This design was run with modified .lib files in place of the original ASAP7 PDK's. Gate delays, capacitances and power were changed (see the excerpt below), so these are not the results of the original ASAP7. The PDK's .lef, .gds and wire RC files are unchanged.

[src/rtl/corePckg.sv]
// Shared core definitions: ALU operation encoding, branch funct3 codes and
// the default datapath width.
package corePckg;

  localparam int unsigned cXLEN = 32;

  // ALU operations; encodings above eNoOp are undefined and produce zero.
  typedef enum logic [3:0] {
    eAdd,
    eSub,
    eShftLeft,
    eCompareSigned,
    eCompareUnsigned,
    eXor,
    eShftRight,
    eShftRightArit,
    eOr,
    eAnd,
    eNoOp
  } tArithEnum;

  // RISC-V conditional branch funct3 encodings.
  localparam logic [2:0] cBrEq  = 3'b000;
  localparam logic [2:0] cBrNe  = 3'b001;
  localparam logic [2:0] cBrLt  = 3'b100;
  localparam logic [2:0] cBrGe  = 3'b101;
  localparam logic [2:0] cBrLtu = 3'b110;
  localparam logic [2:0] cBrGeu = 3'b111;

  // Branch decision from precomputed compare flags; unknown funct3 is not taken.
  function automatic logic brDecide(input logic [2:0] funct3,
                                    input logic       eq,
                                    input logic       ltS,
                                    input logic       ltU);
    logic taken;
    case (funct3)
      cBrEq:   taken = eq;
      cBrNe:   taken = !eq;
      cBrLt:   taken = ltS;
      cBrGe:   taken = !ltS;
      cBrLtu:  taken = ltU;
      cBrGeu:  taken = !ltU;
      default: taken = 1'b0;
    endcase
    return taken;
  endfunction

endpackage

[src/rtl/alu_pipe_stage.sv]
// One register slice of the ALU pipeline: a valid bit plus an opaque payload,
// both advancing only when the whole pipe advances.
module alu_pipe_stage #(
  parameter int unsigned Width = 8
) (
  input  logic             iClk,
  input  logic             iRst,
  input  logic             iEn,
  input  logic             iFlush,
  input  logic             iValid,
  input  logic [Width-1:0] iData,
  output logic             oValid,
  output logic [Width-1:0] oData
);

  logic             validQ;
  logic [Width-1:0] dataQ;

  // Valid follows upstream on enable; flush wins over both enable and stall.
  always_ff @(posedge iClk or negedge iRst) begin
    if (!iRst) begin
      validQ <= 1'b0;
    end else if (iFlush) begin
      validQ <= 1'b0;
    end else if (iEn) begin
      validQ <= iValid;
    end
  end

  // Payload only captured for real operations so idle outputs stay quiet.
  always_ff @(posedge iClk or negedge iRst) begin
    if (!iRst) begin
      dataQ <= '0;
    end else if (iEn && iValid) begin
      dataQ <= iData;
    end
  end

  assign oValid = validQ;
  assign oData  = dataQ;

endmodule

[src/rtl/alu_pipe.sv]
// Pipelined integer ALU with branch resolution. Stage 1 computes the result;
// the remaining STAGES-1 stages are plain register slices. The whole pipe
// stalls as one unit under downstream back-pressure.
module alu_pipe
  import corePckg::*;
#(
  parameter int unsigned XLEN   = cXLEN,
  parameter int unsigned STAGES = 2,
  parameter int unsigned REGW   = 5
) (
  input  logic            iClk,
  input  logic            iRst,
  input  logic            iValid,
  output logic            oReady,
  input  tArithEnum       iOp,
  input  logic [XLEN-1:0] iOperand1,
  input  logic [XLEN-1:0] iOperand2,
  input  logic [REGW-1:0] iRdAddr,
  input  logic            iBrValid,
  input  logic [2:0]      iBrFunct3,
  input  logic [XLEN-1:0] iBrTarget,
  input  logic            iFlush,
  output logic            oValid,
  input  logic            iReady,
  output logic [XLEN-1:0] oData,
  output logic [REGW-1:0] oRdAddr,
  output logic            oBrTaken,
  output logic [XLEN-1:0] oBrPc
);

  localparam int unsigned ShW  = $clog2(XLEN);
  // Payload layout: {data, rdAddr, brTaken, brPc}
  localparam int unsigned PayW = XLEN + REGW + 1 + XLEN;

  logic            advance;
  logic [ShW-1:0]  shamt;
  logic            opEq;
  logic            opLtS;
  logic            opLtU;
  logic [XLEN-1:0] aluResult;

  logic [XLEN-1:0] s1Data;
  logic [REGW-1:0] s1Rd;
  logic            s1BrTaken;
  logic [XLEN-1:0] s1BrPc;
  logic [PayW-1:0] s1PayD;

  logic            s1ValidQ;
  logic [PayW-1:0] s1PayQ;

  logic            chainValid [STAGES];
  logic [PayW-1:0] chainPay   [STAGES];

  logic            brTakenRaw;

  // Pipe moves whenever the output slot is empty or being consumed.
  assign advance = !oValid || iReady;
  assign oReady  = advance;

  assign shamt = iOperand2[ShW-1:0];
  assign opEq  = (iOperand1 == iOperand2);
  assign opLtS = ($signed(iOperand1) < $signed(iOperand2));
  assign opLtU = (iOperand1 < iOperand2);

  // Stage-1 arithmetic; undefined encodings fall through to zero.
  always_comb begin
    aluResult = '0;
    case (iOp)
      eAdd:             aluResult = iOperand1 + iOperand2;
      eSub:             aluResult = iOperand1 - iOperand2;
      eShftLeft:        aluResult = iOperand1 << shamt;
      eCompareSigned:   aluResult = {{(XLEN-1){1'b0}}, opLtS};
      eCompareUnsigned: aluResult = {{(XLEN-1){1'b0}}, opLtU};
      eXor:             aluResult = iOperand1 ^ iOperand2;
      eShftRight:       aluResult = iOperand1 >> shamt;
      eShftRightArit:   aluResult = $signed(iOperand1) >>> shamt;
      eOr:              aluResult = iOperand1 | iOperand2;
      eAnd:             aluResult = iOperand1 & iOperand2;
      eNoOp:            aluResult = iOperand1;
      default:          aluResult = '0;
    endcase
  end

  // Branches write no register: data and destination are forced to zero.
  always_comb begin
    s1Data    = aluResult;
    s1Rd      = iRdAddr;
    s1BrTaken = 1'b0;
    s1BrPc    = '0;
    if (iBrValid) begin
      s1Data    = '0;
      s1Rd      = '0;
      s1BrTaken = brDecide(iBrFunct3, opEq, opLtS, opLtU);
      s1BrPc    = iBrTarget;
    end
    s1PayD = {s1Data, s1Rd, s1BrTaken, s1BrPc};
  end

  // Stage-1 valid: flush drops in-flight work and any input offered alongside.
  always_ff @(posedge iClk or negedge iRst) begin
    if (!iRst) begin
      s1ValidQ <= 1'b0;
    end else if (iFlush) begin
      s1ValidQ <= 1'b0;
    end else if (advance) begin
      s1ValidQ <= iValid;
    end
  end

  // Stage-1 payload captured only on an accepted operation.
  always_ff @(posedge iClk or negedge iRst) begin
    if (!iRst) begin
      s1PayQ <= '0;
    end else if (advance && iValid) begin
      s1PayQ <= s1PayD;
    end
  end

  assign chainValid[0] = s1ValidQ;
  assign chainPay[0]   = s1PayQ;

  for (genvar s = 1; s < STAGES; s++) begin : gStage
    alu_pipe_stage #(
      .Width(PayW)
    ) uStage (
      .iClk  (iClk),
      .iRst  (iRst),
      .iEn   (advance),
      .iFlush(iFlush),
      .iValid(chainValid[s-1]),
      .iData (chainPay[s-1]),
      .oValid(chainValid[s]),
      .oData (chainPay[s])
    );
  end

  assign oValid = chainValid[STAGES-1];
  assign {oData, oRdAddr, brTakenRaw, oBrPc} = chainPay[STAGES-1];
  // Last taken flag lingers in the register after the slot empties.
  assign oBrTaken = oValid && brTakenRaw;

endmodule

[config.mk]
export PLATFORM = asap7
export DESIGN_NAME = alu_pipe
export DESIGN_NICKNAME = d
export VERILOG_FILES = /design/src/rtl/corePckg.sv /design/src/rtl/alu_pipe_stage.sv /design/src/rtl/alu_pipe.sv
export SDC_FILE = /design/constraint.sdc
export NUM_CORES = 1
export LEC_CHECK = 0
export BUFFER_PORTS_ARGS = -buffer_cell BUFx3_ASAP7_75t_R
export CELL_PAD_IN_SITES_DETAIL_PLACEMENT = 1
export CELL_PAD_IN_SITES_GLOBAL_PLACEMENT = 1
export CORE_ASPECT_RATIO = 1.25
export CORE_MARGIN = 1
export CORE_UTILIZATION = 48
export CORNER = TC
export DETAILED_ROUTE_END_ITERATION = 8
export GPL_TIMING_DRIVEN = 0
export HOLD_SLACK_MARGIN = 15.0
export PLACE_DENSITY = 0.87
export SYNTH_ARGS = -nofsm -noshare
export SYNTH_HDL_FRONTEND = slang
export SYNTH_SLANG_ARGS = --single-unit
export TC_NLDM_LIB_FILES = /design/modified/asap7sc7p5t_AO_RVT_TT_nldm_211120.lib /design/modified/asap7sc7p5t_INVBUF_RVT_TT_nldm_220122.lib /design/modified/asap7sc7p5t_OA_RVT_TT_nldm_211120.lib /design/modified/asap7sc7p5t_SIMPLE_RVT_TT_nldm_211120.lib /design/modified/asap7sc7p5t_SEQ_RVT_TT_nldm_220123.lib
[constraint.sdc]
# times in ps, capacitances in fF
create_clock -name iClk -period 1080 [get_ports iClk]
set_clock_uncertainty 10 [all_clocks]
set_input_delay 162 -clock iClk [delete_from_list [all_inputs] [get_ports iClk]]
set_output_delay 162 -clock iClk [all_outputs]
set_load 1 [all_outputs]
[asap7_excerpts/config.mk]
# From asap7/config.mk (excerpt)
# A value set with ?= is a default, which the design's own settings replace.
export DONT_USE_CELLS          = *x1p*_ASAP7* *xp*_ASAP7*
export DONT_USE_CELLS          += SDF* ICG*
export PLACE_DENSITY ?= 0.60
export MIN_ROUTING_LAYER       ?= M2
export MIN_CLK_ROUTING_LAYER   ?= M4
export MAX_ROUTING_LAYER       ?= M7
[asap7_excerpts/tech.lef]
# From asap7/lef/asap7_tech_1x_201209.lef (excerpt)
LAYER M1
  TYPE ROUTING ;
  DIRECTION VERTICAL ;
  PITCH 0.036 ;
  WIDTH 0.018 ;
END M1
LAYER M2
  TYPE ROUTING ;
  DIRECTION HORIZONTAL ;
  WIDTH 0.018 ;
  PITCH 0.045 0.036 ;
END M2
LAYER M3
  TYPE ROUTING ;
  DIRECTION VERTICAL ;
  PITCH 0.036 ;
  WIDTH 0.018 ;
END M3
LAYER M4
  TYPE ROUTING ;
  DIRECTION HORIZONTAL ;
  PITCH 0.048 ;
  WIDTH 0.024 ;
END M4
LAYER M5
  TYPE ROUTING ;
  DIRECTION VERTICAL ;
  PITCH 0.048 ;
  WIDTH 0.024 ;
END M5
LAYER M6
  TYPE ROUTING ;
  DIRECTION HORIZONTAL ;
  PITCH 0.064 ;
  WIDTH 0.032 ;
END M6
LAYER M7
  TYPE ROUTING ;
  DIRECTION VERTICAL ;
  PITCH 0.064 ;
  WIDTH 0.032 ;
  TYPE ROUTING ;
  DIRECTION VERTICAL ;
END M7
# From asap7/lef/asap7sc7p5t_28_R_1x_220121a.lef (excerpt)
SITE asap7sc7p5t
  CLASS CORE ;
  SIZE 0.054 BY 0.270 ;
END asap7sc7p5t
[asap7_excerpts/setRC.tcl]
# From asap7/setRC.tcl (excerpt)
# Resistance in kohm and capacitance in fF, per um of wire. Final timing uses extracted values instead.
set_layer_rc -layer M2 -resistance 4.62311E-02 -capacitance 1.84542E-01
set_layer_rc -layer M3 -resistance 3.63251E-02 -capacitance 1.53955E-01
set_layer_rc -layer M4 -resistance 2.03083E-02 -capacitance 1.89434E-01
set_layer_rc -layer M5 -resistance 1.93005E-02 -capacitance 1.71593E-01
set_layer_rc -layer M6 -resistance 1.18619E-02 -capacitance 1.76146E-01
set_layer_rc -layer M7 -resistance 1.25311E-02 -capacitance 1.47030E-01
set_wire_rc -signal -resistance 3.23151E-02 -capacitance 1.73323E-01
set_wire_rc -clock -resistance 5.13971E-02 -capacitance 1.44549E-01
[asap7_excerpts/modified/cells.lib]
/* modified .lib (not the original values) */
/* Excerpt of the modified library that the flow read. Cells: for some kinds of gate, the type with
   the most instances after synthesis of the first run. Some cells of the worst setup path after
   layout of the first run are included. Some of that path's arcs have their delay table, with only
   the index points near the path's slews and loads. Of an arc's conditions, only those that set its
   delay on the path are kept. The other tables are samples, cut to their first index points. All
   files have the units and conditions of the first. Everything else is left out. */
/* /design/modified/asap7sc7p5t_AO_RVT_TT_nldm_211120.lib (modified) */
library (asap7sc7p5t_AO_RVT_TT_nldm_211120) {
  delay_model : table_lookup;
  capacitive_load_unit (1,ff);
  leakage_power_unit : "1pW";
  time_unit : "1ps";
  voltage_unit : "1V";
  nom_voltage : 0.7;
  lu_table_template (delay_template_7x7_x1) {
    variable_1 : input_net_transition;
    variable_2 : total_output_net_capacitance;
  }
  power_lut_template (power_template_7x7_x1) {
    variable_1 : input_transition_time;
    variable_2 : total_output_net_capacitance;
  }
  cell (AO211x2_ASAP7_75t_R) {
    area : 0.23328;
    pin (Y) {
      direction : output;
      function : "(A1 * A2) + (B) + (C)";
      timing () {
        related_pin : "A1";
        timing_sense : positive_unate;
        timing_type : combinational;
        cell_rise (delay_template_7x7_x1) {
          index_1 ("40, 80, 160");
          index_2 ("1.44, 2.88");
          values ( \
            "53.9986, 59.4954", \
            "67.9869, 73.6257", \
            "87.6745, 93.6916" \
          );
        }
      }
    }
    pin (A1) {
      direction : input;
      capacitance : 0.922745;
      rise_capacitance : 0.90752;
      fall_capacitance : 0.922745;
    }
    pin (A2) {
      direction : input;
      capacitance : 0.869438;
      rise_capacitance : 0.861689;
      fall_capacitance : 0.869438;
    }
    pin (B) {
      direction : input;
      capacitance : 0.836537;
      rise_capacitance : 0.822565;
      fall_capacitance : 0.836537;
    }
    pin (C) {
      direction : input;
      capacitance : 0.877066;
      rise_capacitance : 0.877066;
      fall_capacitance : 0.875207;
    }
  }
  cell (AO21x1_ASAP7_75t_R) {
    area : 0.08748;
    leakage_power () {
      value : 80.0798;
    }
    pin (Y) {
      direction : output;
      function : "(A1 * A2) + (B)";
      internal_power () {
        related_pin : "B";
        when : "(!A1 * !A2)";
        rise_power (power_template_7x7_x1) {
          index_1 ("5, 10, 20");
          index_2 ("0.72, 1.44, 2.88");
          values ( \
            "0.0808576, 0.0841008, 0.086756", \
            "0.0775296, 0.0805896, 0.0833424", \
            "0.0742688, 0.0768478, 0.0803216" \
          );
        }
      }
    }
    pin (A1) {
      direction : input;
      capacitance : 0.567145;
      rise_capacitance : 0.567145;
      fall_capacitance : 0.558429;
    }
    pin (A2) {
      direction : input;
      capacitance : 0.58142;
      rise_capacitance : 0.58142;
      fall_capacitance : 0.581002;
    }
    pin (B) {
      direction : input;
      capacitance : 0.582152;
      rise_capacitance : 0.5758;
      fall_capacitance : 0.582152;
    }
  }
}
/* /design/modified/asap7sc7p5t_INVBUF_RVT_TT_nldm_220122.lib (modified) */
library (asap7sc7p5t_INVBUF_RVT_TT_nldm_211120) {
  lu_table_template (delay_template_7x7_x1) {
    variable_1 : input_net_transition;
    variable_2 : total_output_net_capacitance;
  }
  cell (BUFx2_ASAP7_75t_R) {
    area : 0.0729;
    leakage_power () {
      value : 151.433;
    }
    pin (Y) {
      direction : output;
      function : "A";
    }
    pin (A) {
      direction : input;
      capacitance : 0.534279;
      rise_capacitance : 0.534279;
      fall_capacitance : 0.53423;
    }
  }
  cell (BUFx3_ASAP7_75t_R) {
    area : 0.08748;
    pin (Y) {
      direction : output;
      function : "A";
      timing () {
        related_pin : "A";
        timing_sense : positive_unate;
        timing_type : combinational;
        cell_rise (delay_template_7x7_x1) {
          index_1 ("5, 10, 20, 40");
          index_2 ("1.44, 2.88, 5.76, 11.52, 23.04");
          values ( \
            "19.63, 22.711, 28.1143, 38.1955, 57.8723", \
            "21.8982, 24.964, 30.3639, 40.4564, 60.1192", \
            "26.1111, 29.1464, 34.5101, 44.4943, 64.1642", \
            "32.8027, 35.9283, 41.3818, 51.4918, 71.1407" \
          );
        }
      }
    }
    pin (A) {
      direction : input;
      capacitance : 0.62959;
      rise_capacitance : 0.62959;
      fall_capacitance : 0.629566;
    }
  }
  cell (INVx1_ASAP7_75t_R) {
    area : 0.04374;
    leakage_power () {
      value : 50.1356;
    }
    pin (Y) {
      direction : output;
      function : "!A";
    }
    pin (A) {
      direction : input;
      capacitance : 0.836903;
      rise_capacitance : 0.836903;
      fall_capacitance : 0.836523;
    }
  }
  cell (INVx2_ASAP7_75t_R) {
    area : 0.05832;
    pin (Y) {
      direction : output;
      function : "!A";
      timing () {
        related_pin : "A";
        timing_sense : negative_unate;
        timing_type : combinational;
        cell_fall (delay_template_7x7_x1) {
          index_1 ("40, 80");
          index_2 ("5.76, 11.52");
          values ( \
            "39.4973, 56.6639", \
            "53.204, 76.2351" \
          );
        }
      }
    }
    pin (A) {
      direction : input;
      capacitance : 1.61029;
      rise_capacitance : 1.61029;
      fall_capacitance : 1.60867;
    }
  }
}
/* /design/modified/asap7sc7p5t_OA_RVT_TT_nldm_211120.lib (modified) */
library (asap7sc7p5t_OA_RVT_TT_nldm_211120) {
  lu_table_template (delay_template_7x7_x1) {
    variable_1 : input_net_transition;
    variable_2 : total_output_net_capacitance;
  }
  power_lut_template (power_template_7x7_x1) {
    variable_1 : input_transition_time;
    variable_2 : total_output_net_capacitance;
  }
  cell (OA211x2_ASAP7_75t_R) {
    area : 0.11664;
    pin (Y) {
      direction : output;
      function : "(A1 * B * C) + (A2 * B * C)";
      timing () {
        related_pin : "A1";
        timing_sense : positive_unate;
        timing_type : combinational;
        cell_rise (delay_template_7x7_x1) {
          index_1 ("10, 20, 40");
          index_2 ("2.88, 5.76, 11.52");
          values ( \
            "38.5461, 46.9804, 61.8904", \
            "42.2668, 50.6761, 65.6134", \
            "49.2865, 57.7126, 72.6641" \
          );
        }
      }
    }
    pin (A1) {
      direction : input;
      capacitance : 0.693091;
      rise_capacitance : 0.686035;
      fall_capacitance : 0.693091;
    }
    pin (A2) {
      direction : input;
      capacitance : 0.734009;
      rise_capacitance : 0.733644;
      fall_capacitance : 0.734009;
    }
    pin (B) {
      direction : input;
      capacitance : 0.559213;
      rise_capacitance : 0.559213;
      fall_capacitance : 0.55032;
    }
    pin (C) {
      direction : input;
      capacitance : 0.574325;
      rise_capacitance : 0.574325;
      fall_capacitance : 0.562116;
    }
  }
  cell (OA21x2_ASAP7_75t_R) {
    area : 0.10206;
    leakage_power () {
      value : 133.367;
    }
    pin (Y) {
      direction : output;
      function : "(A1 * B) + (A2 * B)";
      internal_power () {
        related_pin : "B";
        when : "(!A1 * A2)";
        rise_power (power_template_7x7_x1) {
          index_1 ("5, 10, 20");
          index_2 ("1.44, 2.88, 5.76");
          values ( \
            "0.123575, 0.129547, 0.135606", \
            "0.120941, 0.126732, 0.132946", \
            "0.117963, 0.120645, 0.127393" \
          );
        }
      }
    }
    pin (A1) {
      direction : input;
      capacitance : 0.787651;
      rise_capacitance : 0.776946;
      fall_capacitance : 0.787651;
    }
    pin (A2) {
      direction : input;
      capacitance : 0.830545;
      rise_capacitance : 0.829172;
      fall_capacitance : 0.830545;
    }
    pin (B) {
      direction : input;
      capacitance : 0.813169;
      rise_capacitance : 0.813169;
      fall_capacitance : 0.802458;
    }
  }
}
/* /design/modified/asap7sc7p5t_SIMPLE_RVT_TT_nldm_211120.lib (modified) */
library (asap7sc7p5t_SIMPLE_RVT_TT_nldm_211120) {
  lu_table_template (delay_template_7x7_x1) {
    variable_1 : input_net_transition;
    variable_2 : total_output_net_capacitance;
  }
  cell (AND2x2_ASAP7_75t_R) {
    area : 0.08748;
    leakage_power () {
      value : 100.357;
    }
    pin (Y) {
      direction : output;
      function : "(A * B)";
      timing () {
        related_pin : "A";
        timing_sense : positive_unate;
        timing_type : combinational;
        cell_rise (delay_template_7x7_x1) {
          index_1 ("5, 10, 20");
          index_2 ("1.44, 2.88, 5.76");
          values ( \
            "21.5838, 25.5638, 32.4787", \
            "22.9292, 26.8972, 33.8388", \
            "25.4934, 29.4546, 36.3784" \
          );
        }
      }
    }
    pin (A) {
      direction : input;
      capacitance : 0.66699;
      rise_capacitance : 0.66699;
      fall_capacitance : 0.648742;
    }
    pin (B) {
      direction : input;
      capacitance : 0.726324;
      rise_capacitance : 0.725914;
      fall_capacitance : 0.726324;
    }
  }
  cell (FAx1_ASAP7_75t_R) {
    area : 0.20412;
    pin (CON) {
      direction : output;
      function : "(!A * !B) + (!A * !CI) + (!B * !CI)";
    }
    pin (SN) {
      direction : output;
      function : "(A * B * !CI) + (A * !B * CI) + (!A * B * CI) + (!A * !B * !CI)";
      timing () {
        related_pin : "CON";
        timing_sense : negative_unate;
        timing_type : combinational_fall;
        when : "(A * B * !CI)";
        cell_fall (delay_template_7x7_x1) {
          index_1 ("80, 160, 320");
          index_2 ("0.72, 1.44, 2.88");
          values ( \
            "35.0173, 44.906, 60.3485", \
            "45.2906, 58.7409, 80.299", \
            "57.5415, 75.9026, 105.301" \
          );
        }
      }
    }
    pin (A) {
      direction : input;
      capacitance : 1.77215;
      rise_capacitance : 1.76859;
      fall_capacitance : 1.77215;
    }
    pin (B) {
      direction : input;
      capacitance : 1.93681;
      rise_capacitance : 1.93598;
      fall_capacitance : 1.93681;
    }
    pin (CI) {
      direction : input;
      capacitance : 1.44963;
      rise_capacitance : 1.44753;
      fall_capacitance : 1.44963;
    }
  }
  cell (MAJx2_ASAP7_75t_R) {
    area : 0.13122;
    leakage_power () {
      value : 171.078;
    }
    pin (Y) {
      direction : output;
      function : "(A * B) + (A * C) + (B * C)";
    }
    pin (A) {
      direction : input;
      capacitance : 0.579689;
      rise_capacitance : 0.579336;
      fall_capacitance : 0.579689;
    }
    pin (B) {
      direction : input;
      capacitance : 1.09388;
      rise_capacitance : 1.08521;
      fall_capacitance : 1.09388;
    }
    pin (C) {
      direction : input;
      capacitance : 0.93024;
      rise_capacitance : 0.93024;
      fall_capacitance : 0.929433;
    }
  }
  cell (NAND2x1_ASAP7_75t_R) {
    area : 0.08748;
    leakage_power () {
      value : 104.921;
    }
    pin (Y) {
      direction : output;
      function : "(!A) + (!B)";
      timing () {
        related_pin : "A";
        timing_sense : negative_unate;
        timing_type : combinational;
        cell_fall (delay_template_7x7_x1) {
          index_1 ("10, 20, 40");
          index_2 ("1.44, 2.88");
          values ( \
            "14.6604, 20.2447", \
            "17.6088, 23.5675", \
            "21.8542, 28.8195" \
          );
        }
      }
    }
    pin (A) {
      direction : input;
      capacitance : 1.11891;
      rise_capacitance : 1.11891;
      fall_capacitance : 1.07799;
    }
    pin (B) {
      direction : input;
      capacitance : 1.11907;
      rise_capacitance : 1.11739;
      fall_capacitance : 1.11907;
    }
  }
  cell (NOR2x1_ASAP7_75t_R) {
    area : 0.08748;
    leakage_power () {
      value : 76.3184;
    }
    pin (Y) {
      direction : output;
      function : "(!A * !B)";
      timing () {
        related_pin : "A";
        timing_sense : negative_unate;
        timing_type : combinational;
        cell_rise (delay_template_7x7_x1) {
          index_1 ("5, 10");
          index_2 ("0.72, 1.44");
          values ( \
            "9.30614, 12.1194", \
            "10.8138, 13.6492" \
          );
        }
      }
    }
    pin (A) {
      direction : input;
      capacitance : 1.0314;
      rise_capacitance : 0.992655;
      fall_capacitance : 1.0314;
    }
    pin (B) {
      direction : input;
      capacitance : 1.0477;
      rise_capacitance : 1.0477;
      fall_capacitance : 1.04515;
    }
  }
  cell (OR3x1_ASAP7_75t_R) {
    area : 0.08748;
    leakage_power () {
      value : 68.1627;
    }
    pin (Y) {
      direction : output;
      function : "(A) + (B) + (C)";
    }
    pin (A) {
      direction : input;
      capacitance : 0.632915;
      rise_capacitance : 0.632915;
      fall_capacitance : 0.630671;
    }
    pin (B) {
      direction : input;
      capacitance : 0.591776;
      rise_capacitance : 0.579665;
      fall_capacitance : 0.591776;
    }
    pin (C) {
      direction : input;
      capacitance : 0.592082;
      rise_capacitance : 0.578841;
      fall_capacitance : 0.592082;
    }
  }
  cell (OR4x1_ASAP7_75t_R) {
    area : 0.10206;
    pin (Y) {
      direction : output;
      function : "(A) + (B) + (C) + (D)";
      timing () {
        related_pin : "B";
        timing_sense : positive_unate;
        timing_type : combinational;
        cell_fall (delay_template_7x7_x1) {
          index_1 ("5, 10, 20, 40");
          index_2 ("0.72, 1.44");
          values ( \
            "32.6211, 36.486", \
            "33.5874, 37.4623", \
            "35.6595, 39.524", \
            "40.0681, 43.9195" \
          );
        }
      }
    }
    pin (A) {
      direction : input;
      capacitance : 0.637907;
      rise_capacitance : 0.637907;
      fall_capacitance : 0.633973;
    }
    pin (B) {
      direction : input;
      capacitance : 0.590485;
      rise_capacitance : 0.578949;
      fall_capacitance : 0.590485;
    }
    pin (C) {
      direction : input;
      capacitance : 0.586121;
      rise_capacitance : 0.574621;
      fall_capacitance : 0.586121;
    }
    pin (D) {
      direction : input;
      capacitance : 0.606938;
      rise_capacitance : 0.593627;
      fall_capacitance : 0.606938;
    }
  }
  cell (TIEHIx1_ASAP7_75t_R) {
    area : 0.04374;
    leakage_power () {
      value : 0.911906;
    }
    pin (H) {
      direction : output;
      function : "1";
    }
  }
  cell (XOR2x2_ASAP7_75t_R) {
    area : 0.16038;
    leakage_power () {
      value : 253.653;
    }
    pin (Y) {
      direction : output;
      function : "(A * !B) + (!A * B)";
      timing () {
        related_pin : "A";
        timing_sense : positive_unate;
        timing_type : combinational;
        when : "!B";
        cell_rise (delay_template_7x7_x1) {
          index_1 ("5, 10");
          index_2 ("1.44, 2.88, 5.76");
          values ( \
            "30.4605, 35.6264, 44.48", \
            "32.0556, 37.218, 46.0715" \
          );
        }
      }
    }
    pin (A) {
      direction : input;
      capacitance : 1.2063;
      rise_capacitance : 1.09928;
      fall_capacitance : 1.2063;
    }
    pin (B) {
      direction : input;
      capacitance : 1.27336;
      rise_capacitance : 1.27336;
      fall_capacitance : 1.26328;
    }
  }
}
/* /design/modified/asap7sc7p5t_SEQ_RVT_TT_nldm_220123.lib (modified) */
library (asap7sc7p5t_SEQ_RVT_TT_nldm_220123) {
  lu_table_template (delay_template_7x7) {
    variable_1 : input_net_transition;
    variable_2 : total_output_net_capacitance;
  }
  power_lut_template (passive_power_template_7x1) {
    variable_1 : input_transition_time;
  }
  cell (DFFASRHQNx1_ASAP7_75t_R) {
    area : 0.37908;
    leakage_power () {
      value : 326.067;
    }
    pin (QN) {
      direction : output;
      function : "IQN";
      timing () {
        related_pin : "CLK";
        timing_sense : non_unate;
        timing_type : rising_edge;
        cell_rise (delay_template_7x7) {
          index_1 ("5, 10, 20");
          index_2 ("0.72, 1.44, 2.88");
          values ( \
            "57.9532, 63.814, 73.4518", \
            "59.9021, 65.761, 75.4054", \
            "63.6937, 69.5722, 79.2061" \
          );
        }
      }
    }
    pin (CLK) {
      direction : input;
      capacitance : 0.50456;
      rise_capacitance : 0.50456;
      fall_capacitance : 0.502595;
      internal_power () {
        when : "(!D * !RESETN * !SETN * !QN)";
        rise_power (passive_power_template_7x1) {
          index_1 ("5, 10, 20");
          values ( \
            "0.315077, 0.311647, 0.305889" \
          );
        }
      }
    }
    pin (D) {
      direction : input;
      capacitance : 0.61223;
      rise_capacitance : 0.61223;
      fall_capacitance : 0.609043;
    }
    pin (RESETN) {
      direction : input;
      capacitance : 0.806371;
      rise_capacitance : 0.806371;
      fall_capacitance : 0.803683;
    }
    pin (SETN) {
      direction : input;
      capacitance : 1.1766;
      rise_capacitance : 1.17419;
      fall_capacitance : 1.1766;
    }
    ff (IQN,IQNN) {
      clear : "!SETN";
      clocked_on : "CLK";
      next_state : "!D";
      preset : "!RESETN";
    }
  }
}
The following results are with the modified .lib, not the original.
# After elaboration in Yosys (flattened, before gate mapping)
# Cells that the tools add are included.
[word_totals]
reg_bits = 142
output_inout_bits = 72
memories = 0
romBits = 0
elab_cells = 51
latch_bits = 0
in_bits = 114
ram_bits = 0
[op_classes]
add_sub_neg = 2
n_mux = 10
order_cmp = 2
div_mod_pow = 0
bitwise = 3
n_eq_ne = 16
mul = 0
shift = 3
reduce_logical = 11
[op_table]
columns = ["op", "n"]
rows = [
  ["one-hot mux 32 bit (11 select lines)", 1],
  ["less-than comparator 32 bit", 2],
  ["two-way mux 32 bit", 2],
  ["adder 32 bit", 1],
  ["AND 32 bit", 1],
  ["equality test 32 bit", 1],
  ["bitwise OR 32 bit", 1],
  ["<< shifter 32 x 5 -> 32 bit", 1],
  [">> shifter 32 x 5 -> 32 bit", 1],
  [">>> shifter 32 x 5 -> 32 bit", 1],
  ["subtractor 32 bit", 1],
  ["XOR 32 bit", 1],
  ["equality test 4 x 3 -> 1 bit (second input constant)", 4],
  ["equality test 3 bit (second input constant)", 4],
  ["equality test 4 bit (second input constant)", 3],
  ["equality test 4 x 2 -> 1 bit (second input constant)", 2],
  ["one-hot mux 1 bit (6 select lines)", 1],
  ["two-way mux 1 bit", 5],
  ["two-way mux 5 bit", 1],
  ["equality test 4 x 1 -> 1 bit (second input constant)", 1],
  ["logical NOT 1 bit", 4],
  ["logical NOT 4 bit", 1],
  ["equality test 3 x 1 -> 1 bit (second input constant)", 1],
  ["logical AND 1 bit", 3],
  ["other kinds (3)", 3],
]

# Longest topological paths before layout
# Gate-level depths: netlist of the first run.
[logic_depth]
depth_word = 4
ltp_mapped = 17
depth_no_buf = 15

# By module
# Synthesis of the first run repeated with hierarchy kept, for this count alone.
[hier_totals]
cells_unflattened = 2142
hier_area_um2 = 250.280
[by_module_without_submodules]
columns = ["module", "seq_area_each_um2", "cells_each", "n_inst", "area_per_inst_um2"]
rows = [
  ["alu_pipe", 26.915, 1832, 1, 200.927],
  ["alu_pipe_stage", 26.915, 310, 1, 49.353],
]

# Least setup slack after synthesis of the first run
# No wires, ideal clock.
[synth_path]
path_kind = "in2reg"
startpoint = "input port iOperand2[8]"
endpoint = "register s1PayQ[69]"
n_path_buf = 1
setup_slack_ps = 245.0
stages = 15
required_ps = 1061.1
arrival_ps = 816.1
cell_sequence = "BUFx2 -> INVx1 -> AO31x2 -> AND3x1 -> OA31x2 -> OA21x2 -> OA21x2 -> AO211x2 -> AO221x1 -> NAND2x1 -> FAx1 -> AO32x1 -> OR4x1 -> AO221x1 -> AO222x2"
[synth_between]
elab_chain_cells = 3
word_cells_on_any_way = 4
cone_classes = "add/sub: 2; mux: 2"
[synth_rtl]
columns = ["element", "line", "text"]
rows = [
  ["from (decl)", "alu_pipe.sv:17", "input logic [XLEN-1:0] iOperand2,"],
  ["subtractor 32 bit or adder 32 bit (tied branches)", "alu_pipe.sv:70, alu_pipe.sv:69", ""],
  ["one-hot mux 32 bit (11 select lines) (*)", "alu_pipe.sv:68", "case (iOp)"],
  ["two-way mux 32 bit (*)", "alu_pipe.sv:90", "if (iBrValid) begin"],
  ["to (signal assigned)", "alu_pipe.sv:115", "s1PayQ <= s1PayD;"],
  ["to (decl)", "alu_pipe.sv:49", "logic [PayW-1:0] s1PayQ;"],
]
# Every way passes the cells marked *; elsewhere a longest branch is shown, timed or not.
# A chain may end at the register's enable or synchronous reset.

# Final worst setup path of the first run
[layout_path]
startpoint = "input port iOperand1[1]"
endpoint = "register s1PayQ[69]"
[layout_between]
elab_chain_cells = 3
word_cells_on_any_way = 7
cone_classes = "add/sub: 2; shift: 3; mux: 2"
[layout_rtl]
columns = ["element", "line", "text"]
rows = [
  ["from (decl)", "alu_pipe.sv:16", "input logic [XLEN-1:0] iOperand1,"],
  ["subtractor 32 bit, or another cell as far along", "alu_pipe.sv:70", "eSub: aluResult = iOperand1 - iOperand2;"],
  ["one-hot mux 32 bit (11 select lines) (*)", "alu_pipe.sv:68", ""],
  ["two-way mux 32 bit (*)", "alu_pipe.sv:90", ""],
]
# Marked as above.

# Cells and area after synthesis of the first run, for the excerpt's cell types
[synth_cell_usage]
columns = ["cell_type", "n", "area_um2"]
rows = [
  ["AO21x1", 250, 21.870],
  ["INVx1", 216, 9.448],
  ["OA21x2", 184, 18.779],
  ["BUFx2", 173, 12.612],
  ["OA211x2", 152, 17.729],
  ["DFFASRHQNx1", 142, 53.829],
  ["OR3x1", 116, 10.148],
  ["AND2x2", 108, 9.448],
  ["NAND2x1", 106, 9.273],
  ["NOR2x1", 48, 4.199],
  ["MAJx2", 42, 5.511],
  ["XOR2x2", 32, 5.132],
  ["OR4x1", 31, 3.164],
  ["BUFx3", 28, 2.449],
  ["AO211x2", 12, 2.799],
  ["INVx2", 7, 0.408],
  ["FAx1", 3, 0.612],
  ["TIEHIx1", 1, 0.044],
  ["other types (29)", 498, 63.365],
  ["total", 2149, 250.820],
]

# Worst setup path after layout of the first run, arc by arc
# Loads are pin plus wire capacitance. Wire resistance can move a delay away from a plain table lookup.
[layout_launch]
path_kind = "in2reg"
port_arrival_ps = 162.0
[layout_arcs]
columns = ["cell_type", "pins", "edge_in_out", "input_wire_delay_ps", "input_slew_ps", "load_fF", "cell_delay_ps", "out_arrival_ps"]
rows = [
  ["BUFx3", "A to Y", "rise to rise", 0.1, 0.4, 2.84, 20.4, 182.5],
  ["BUFx3", "A to Y", "rise to rise", 0.3, 16.4, 11.55, 42.3, 225.1],
  ["INVx2", "A to Y", "rise to fall", 0.4, 50.8, 6.26, 44.3, 269.8],
  ["AO221x1", "C to Y", "fall to fall", 0.5, 53.6, 1.83, 64.7, 335.0],
  ["OAI21x1", "B to Y", "fall to rise", 0.1, 29.9, 2.36, 20.8, 355.9],
  ["OA211x2", "A1 to Y", "rise to rise", 0.3, 35.7, 4.12, 51.0, 407.2],
  ["OA21x2", "A1 to Y", "rise to rise", 0.9, 32.8, 5.60, 46.7, 454.8],
  ["OA21x2", "A1 to Y", "rise to rise", 2.1, 39.1, 7.66, 53.6, 510.5],
  ["AO211x2", "A1 to Y", "rise to rise", 3.4, 51.5, 2.82, 63.2, 577.1],
  ["AO221x1", "A2 to Y", "rise to rise", 0.2, 27.9, 1.50, 50.0, 627.4],
  ["NAND2x1", "A to Y", "rise to fall", 0.2, 29.2, 1.87, 21.4, 649.0],
  ["FAx1", "CI to CON", "fall to rise", 0.2, 29.1, 3.81, 74.3, 723.5],
  ["FAx1", "CON to SN", "rise to fall", 0.0, 130.2, 0.48, 37.5, 761.0],
  ["AO32x1", "B2 to Y", "fall to fall", 0.0, 50.9, 0.83, 61.5, 822.5],
  ["OR4x1", "B to Y", "fall to fall", 0.1, 19.2, 1.33, 38.7, 861.3],
  ["AO221x1", "C to Y", "fall to fall", 0.2, 17.6, 1.87, 53.6, 915.1],
  ["AO222x2", "C1 to Y", "fall to fall", 0.4, 29.8, 0.66, 62.7, 978.1],
]
[layout_capture]
arrival_ps = 978.2
required_ps = 1156.0
setup_slack_ps = 177.8

The following results are with the modified .lib, not the original.
==> flow_summary_export.csv, run 1 <==
group,metric,value,unit
timing,grt_setup_unrepaired,"no",
placement,portBuffers,147,
drt,wl_per_cell,3.55,um
hold_path,hp-class,"in2async",
worst_setup_path,reg2reg_slack,508,ps
floorplanning,start_util,48.4,%
cells_and_area,final_area,283,um^2
placement,dpl_cell_area,276,um^2
cells_and_area,drive_gt1_share,42.4,%
global_routing,grt_pass1_wl,13.4,mm
placement,place_hpwl,7.75,mm
drt,m4WireLength,1.16,mm
synthesis,synth_area,251,um^2
drt,vias_per_cell,9.14,
worst_setup_path,slowest_delay,112,ps
synthesis,ys_top_cells_by_count,"AO21x1 (250), INVx1 (216), OA21x2 (184)",
floorplanning,die-area,618,um^2
pwr,power_density,2350,nW/um^2
timing,fmax,1.11,GHz
synthesis,ys_async_sr_fraction,100,%
drt,ant_nets,0,
drt,dr_wl_m3,4.84,mm
timing,post-route-min-period,902,ps
worst_setup_path,slowest_stage,"FAx1",
pwr,combPwrFrac,45.3,%
timing,hold_ws,60.5,ps
worst_setup_path,crit_path_frequent_cell,"AO221x1",
cells_and_area,area_growth,13.0,%
pwr,p_clk_share,25.9,%
clock_tree,clockBufferDepth,2,
clock_tree,ctsHoldBuffers,0,
clock_tree,cts_root_buffer,"BUFx8",
clock_tree,clk_latency,107,ps
global_routing,overflow,0,
flow_run,drv_cap,0,
pwr,peakVddDrop,1.51,mV
floorplanning,die_h,27.6,um
cells_and_area,final_nets,2575,
timing,hold_viol,0,
timing,min_period_over_period,83.5,%
floorplanning,die_x,22.4,um
worst_setup_path,r2r-start,"gStage[1].uStage.oValid",
floorplanning,io_pins,186,
synthesis,post_synth.cell_area_avg,0.117,um^2
timing,worst_pin_slew,205,ps
worst_setup_path,cp-end-kind,"register",
synthesis,synth_top_area_share,21.5,%
drt,post-route-drc-count,0,
pwr,power,0.665,mW
clock_tree,tritoncts,"done",
pwr,power_leakage,189,nW
clock_tree,cts_resized,0,
clock_tree,clk_pin_slew_worst_paths,16,ps
floorplanning,design.core.area,518,um^2
worst_setup_path,crit_chain,"BUFx3, BUFx3, INVx2, AO221x1, OAI21x1, OA211x2, OA21x2, OA21x2, AO211x2, AO221x1, NAND2x1, FAx1, AO32x1, OR4x1, AO221x1, AO222x2",
timing,slew_headroom,36.0,%
pwr,p_int,0.398,mW
synthesis,ys_seq_area_share,21.5,%
cells_and_area,antenna_cells,0,
worst_setup_path,start_kind,"input port",
drt,wl,9.44,mm
worst_setup_path,reg2reg_depth,7,
synthesis,synth_area_leaders,"DFFASRHQNx1 (21%), AO21x1 (8.7%), OA21x2 (7.5%)",
clock_tree,cts-buffers-inserted,17,
drt,drt_first_pass_iters,4,
synthesis,synth_top_flop_cell,"DFFASRHQNx1",
outcome,status,"finished, final reports clean",
timing,setup_tns,0,ps
worst_setup_path,required,1156,ps
worst_setup_path,crit_fanout,10,
pwr,seq_power_share,28.8,%
worst_setup_path,cp.arrival,978,ps
worst_setup_path,worstSetupPathType,"in2reg",
cells_and_area,finalCoreUtilization,54.7,%
global_routing,grt_max_degree,52,
placement,gp_congestion,0.807,
drt,dr_total_vias,24301,
floorplanning,rows,94,
synthesis,syn-instance-count,2149,
timing,maxSlewViolCount,0,
timing,finalSetupViolations,0,
pwr,p_sw,0.267,mW
worst_setup_path,timing.rr.end,"s1PayQ[47]",
pwr,netSwitchingFraction,40.1,%
clock_tree,cts_setup_buffers,0,
synthesis,yosysWarningCount,1,
synthesis,synth.distinct_cells,47,
global_routing,grtUsageTotal,17.7,%
synthesis,netlist.top_cell.by_area,"DFFASRHQNx1",
synthesis,ys_seq_elements,142,
synthesis,synth.most_common_cell,"AO21x1",
clock_tree,clock_sinks,142,
drt,drt-initial-drc-count,702,
drt,m2_length,2.64,mm
clock_tree,htree_levels,4,
global_routing,grt_pass1_vias,21820,
## sequential cells by signal, indices dropped and copies added, names as in the netlist
| register | count |
|---|---|
| s1PayQ | 70 |
| gStage.uStage.oData | 70 |
| gStage.uStage.oValid | 1 |
| s1ValidQ | 1 |
## worst max-delay path by stage
stage,from,endpoint,slack [ps],depth (start not counted)
5_1_grt,iOperand1[1],s1PayQ[69],170,16
2_1_floorplan,iOperand2[8],s1PayQ[69],245,15
6_report,iOperand1[1],s1PayQ[69],178,16
3_3_place_gp,iOperand1[1],s1PayQ[69],105,16
3_5_place_dp,iOperand1[1],s1PayQ[69],100,16
4_1_cts,iOperand1[1],s1PayQ[69],197,16
## worst max-delay path: cells and delay by family
family | cells | cell delay (ps)
fa+ha+maj | 1 | 112
buf+inv | 3 | 107
compound gates | 10 | 528
simple gates | 2 | 60
## power groups by stage
stage | logic, mW | registers, mW | clock network [mW]
4_1_cts | 0.296 | 0.191 | 0.173
2_1_floorplan | 0.223 | 0.193 | 0
5_1_grt | 0.310 | 0.192 | 0.177
3_3_place_gp | 0.289 | 0.194 | 0
6_report | 0.301 | 0.191 | 0.172
3_5_place_dp | 0.294 | 0.195 | 0
## cell usage in the layout, fill, tap and decap left out, types with 53 or more instances in the layout
cell / instances
BUFx2: 176
AO21x1: 250
OA211x2: 152
AND2x2: 108
AND3x1: 104
OA21x2: 184
NAND2x1: 106
BUFx3: 174
DFFASRHQNx1: 142
OR3x1: 116
OR2x2: 53
INVx1: 216
TIEHIx1: 142
## per-layer routing
layer	global-route usage (%)	vias up	part of all wire (%)
M1	-	8219	-
M2	34.3	13234	28
M3	39.3	2338	51
M4	3.53	461	12
M5	8.00	31	7.4
M6	0.180	18	0.33
M7	1.24	-	0.79
## cell type report
cell class / instances / area (um^2)
Fill cell: 3896 / 235
Inverter: 223 / 9.86
Tap cell: 188 / 5.48
Sequential cell: 142 / 53.8
Multi-Input combinational cell: 1577 / 171
Clock inverter: 3 / 0.175
Clock buffer: 29 / 6.98
Buffer: 206 / 15.8
Timing Repair Buffer: 149 / 13.8
Tie cell: 142 / 6.21
## per-stage QoR
| stage | cells | setup slack (ps) |
|---|---|---|
| global placement | 2625 | 105 |
| global route | 2659 | 170 |
| detailed placement | 2627 | 100 |
| floorplan | 2290 | 245 |
| finish | 2659 | 178 |
| CTS | 2659 | 197 |
## logic make-up after synthesis
| family | synth area share, % |
|---|---|
| XOR/XNOR | 4.13 |
| buffers and inverters | 10.2 |
| other | 0.0174 |
| flip-flops | 21.5 |
| AO/OA/AOI/OAI | 40.0 |
| adder cells (fa/ha/maj) | 2.44 |
| AND/OR/NAND/NOR | 21.7 |
Note: power is estimated with default switching activity, not from simulation.
==> run 2: changes to the inputs <==
--- a/config.mk
+++ b/config.mk
@@ -5,17 +5,18 @@
 export SDC_FILE = /design/constraint.sdc
 export NUM_CORES = 1
 export LEC_CHECK = 0
+export ABC_AREA = 1
 export BUFFER_PORTS_ARGS = -buffer_cell BUFx3_ASAP7_75t_R
 export CELL_PAD_IN_SITES_DETAIL_PLACEMENT = 1
 export CELL_PAD_IN_SITES_GLOBAL_PLACEMENT = 1
 export CORE_ASPECT_RATIO = 1.25
 export CORE_MARGIN = 1
-export CORE_UTILIZATION = 48
+export CORE_UTILIZATION = 44
 export CORNER = TC
 export DETAILED_ROUTE_END_ITERATION = 8
 export GPL_TIMING_DRIVEN = 0
 export HOLD_SLACK_MARGIN = 15.0
-export PLACE_DENSITY = 0.87
+export PLACE_DENSITY = 0.84
 export SYNTH_ARGS = -nofsm -noshare
 export SYNTH_HDL_FRONTEND = slang
 export SYNTH_SLANG_ARGS = --single-unit
==> constraint.sdc (replaced) <==
# times in ps, capacitances in fF
create_clock -name iClk -period 770 [get_ports iClk]
set_clock_uncertainty 10 [all_clocks]
set_input_delay 115.5 -clock iClk [delete_from_list [all_inputs] [get_ports iClk]]
set_output_delay 115.5 -clock iClk [all_outputs]
set_load 1 [all_outputs]
The following results are with the modified .lib, not the original.
==> run 2 against run 1 <==
Cell count rose by 17%. First-iteration DRC count is 45% lower. Worst setup slack worse by 100 ps. Synthesized cell count grew 20%. Non-clock buffer count shrank 58. Die area up 25%. Area after synthesis increased by 17%. Sequential share of layout area down 2.5 points. Clock power grew 41%. Critical path type unchanged. Largest power group unchanged.
==> flow_summary_export.csv, run 2 <==
group,metric,value,unit
outcome,status,"finished, final reports clean",
pwr,power_leakage,216,nW
timing,maxSlewViolCount,0,
synthesis,ys_seq_elements,142,
global_routing,overflow,0,
synthesis,synth_top_flop_cell,"DFFASRHQNx1",
drt,m2_length,3.12,mm
pwr,power_density,2870,nW/um^2
drt,dr_total_vias,24592,
global_routing,grt_max_degree,44,
worst_setup_path,start_kind,"input port",
global_routing,grt_pass1_wl,14.0,mm
cells_and_area,drive_gt1_share,25.8,%
drt,post-route-drc-count,0,
clock_tree,cts-buffers-inserted,17,
hold_path,worstHoldStart,"iBrTarget[7]",
drt,wl,9.76,mm
worst_setup_path,crit_fanout,6,
worst_setup_path,reg2reg_depth,6,
drt,drt_first_pass_iters,4,
clock_tree,clockBufferDepth,2,
placement,place_hpwl,8.30,mm
drt,drt-initial-drc-count,389,
synthesis,synth_top_area_share,18.4,%
floorplanning,design.core.area,658,um^2
cells_and_area,area_growth,11.3,%
clock_tree,tritoncts,"done",
placement,portBuffers,140,
timing,slew_headroom,56.8,%
clock_tree,clk_latency,107,ps
synthesis,synth.distinct_cells,49,
timing,min_period_over_period,90.3,%
synthesis,yosysWarningCount,1,
drt,wl_per_cell,3.14,um
worst_setup_path,cp-end-kind,"register",
floorplanning,rows,106,
hold_path,hp-class,"in2reg",
pwr,power,0.935,mW
clock_tree,htree_levels,4,
synthesis,syn-instance-count,2580,
worst_setup_path,required,844,ps
worst_setup_path,crit_chain,"BUFx3, INVx1, NAND2x1, OA21x2, AOI21x1, INVx1, NOR2x1, AOI21x1, NOR2x1, OR3x1, OA211x2, FAx1, AO22x1, AO21x1, OR3x1, OR3x1, NOR2x1, OAI21x1",
floorplanning,die-area,773,um^2
worst_setup_path,r2r-start,"gStage[1].uStage.oValid",
worst_setup_path,worstSetupPathType,"in2reg",
worst_setup_path,reg2reg_slack,268,ps
worst_setup_path,timing.rr.end,"s1PayQ[66]",
clock_tree,cts_root_buffer,"BUFx8",
global_routing,grt_pass1_vias,22928,
synthesis,ys_top_cells_by_count,"NOR2x1 (611), INVx1 (245), NOR3x1 (230)",
cells_and_area,antenna_cells,0,
floorplanning,start_util,44.5,%
timing,hold_viol,0,
synthesis,netlist.top_cell.by_area,"DFFASRHQNx1",
synthesis,ys_seq_area_share,18.4,%
hold_path,hold_path_end,"s1PayQ[7]",
timing,setup_tns,0,ps
hold_path,worstHoldPathCells,2,
cells_and_area,final_nets,3002,
drt,m4WireLength,1.03,mm
worst_setup_path,critPathTopFamily,"compound AO/OA/AOI/OAI gates",
timing,worst_pin_slew,138,ps
flow_run,drv_cap,0,
placement,gp_congestion,0.688,
floorplanning,io_pins,186,
global_routing,grtUsageTotal,15.0,%
worst_setup_path,slowest_delay,66,ps
worst_setup_path,slowest_stage,"FAx1",
synthesis,ys_async_sr_fraction,100,%
worst_setup_path,cp.arrival,770,ps
synthesis,synth_area_leaders,"DFFASRHQNx1 (18%), NOR2x1 (18%), NOR3x1 (13%)",
worst_setup_path,timing.critical_path.buf_inv,3,
clock_tree,clock_sinks,142,
synthesis,synth_area,293,um^2
drt,vias_per_cell,7.91,
timing,fmax,1.44,GHz
drt,dr_wl_m3,5.17,mm
cells_and_area,fillCellCount,4753,
clock_tree,clk_pin_slew_worst_paths,19,ps
synthesis,synth.most_common_cell,"NOR2x1",
timing,finalSetupViolations,0,
floorplanning,die_x,25.1,um
cells_and_area,final_cell_mix,"NOR2x1 (611), INVx1 (245), NOR3x1 (230)",
drt,ant_nets,0,
pwr,peakVddDrop,2.12,mV
cells_and_area,mostFrequentLayoutCell,"NOR2x1",
timing,grt_setup_unrepaired,"no",
synthesis,post_synth.cell_area_avg,0.113,um^2
floorplanning,die_h,30.8,um
timing,post-route-min-period,695,ps
## run 2: cell families after synthesis
logic type,Yosys count,share of synthesized area [%]
xor gates and xnor gates,29,1.59
adders and majority gates,6,0.344
AOI/OAI and AO/OA,540,20.4
and+or+nand+nor,1424,49.8
DFF,142,18.4
other,1,0.0149
buffers and inverters,438,9.51
## run 2: report_power, final
| part | total (mW) | switching (mW) | internal (mW) | leakage [nW] |
|---|---|---|---|---|
| registers | 0.253 | 0.0179 | 0.235 | 25.9 |
| logic | 0.441 | 0.301 | 0.140 | 179 |
| clock network | 0.242 | 0.103 | 0.139 | 11.8 |
## run 2: worst max-delay path by stage
stage | startpoint | to | cells after the start
after CTS | iOperand1[10] | s1PayQ[69] | 18
after floorplan | iOperand1[22] | s1PayQ[69] | 18
final | iOperand1[10] | s1PayQ[69] | 18
after global routing | iOperand1[10] | s1PayQ[69] | 18
after global placement | iOperand1[10] | s1PayQ[69] | 18
after detailed placement | iOperand1[10] | s1PayQ[69] | 18
## run 2: area by class of cell
cell class              instances  area (um^2)  share of cell area [%]
plain buffers                 152         14.4                    4.43
clock buffers                  25         6.60                    2.03
clock inverters                 7        0.496                   0.152
inverters                     286         13.4                    4.11
multi-input cells            1999          211                    64.7
flip-flops and latches        142         53.8                    16.5
well taps                     212         6.18                    1.90
tie cells                     142         6.21                    1.91
repair buffers                145         13.7                    4.22
## run 2: metal layers
layer / global-route usage (%) / share of wire (%)
M7: 0.157 / 0.12
M6: 0 / 0
M5: 4.33 / 4.4
M4: 3.36 / 11
M3: 34.1 / 53
M2: 30.2 / 32
## run 2: timing repair
item,in CTS,in global routing
endpoints found under the setup margin,0,1
setup buffers,0,1
endpoints found under the hold margin,21,0
resized for setup,0,0
hold buffers,1,0
## run 2: worst register-to-register path, delay by kind of cell, from the launching register on
family / cells / stage delay, ps
flops: 1 / 79
compound gates: 1 / 38
buf+inv: 3 / 239
simple gates: 2 / 106
## run 2: stage by stage
step / setup slack, ps / util, % / instances / instance area (um^2) / hold slack, ps
after floorplan: 53.5 / - / 2721 / 299 / 58.1
after global placement: -73.0 / 48.2 / 3073 / 317 / 60.0
after detailed placement: -79.1 / 48.4 / 3076 / 319 / 60.9
after CTS: 16.3 / 49.5 / 3109 / 326 / 21.3
after global routing: 61.5 / 49.5 / 3110 / 326 / 21.8
final: 74.7 / 49.5 / 3110 / 326 / 26.4
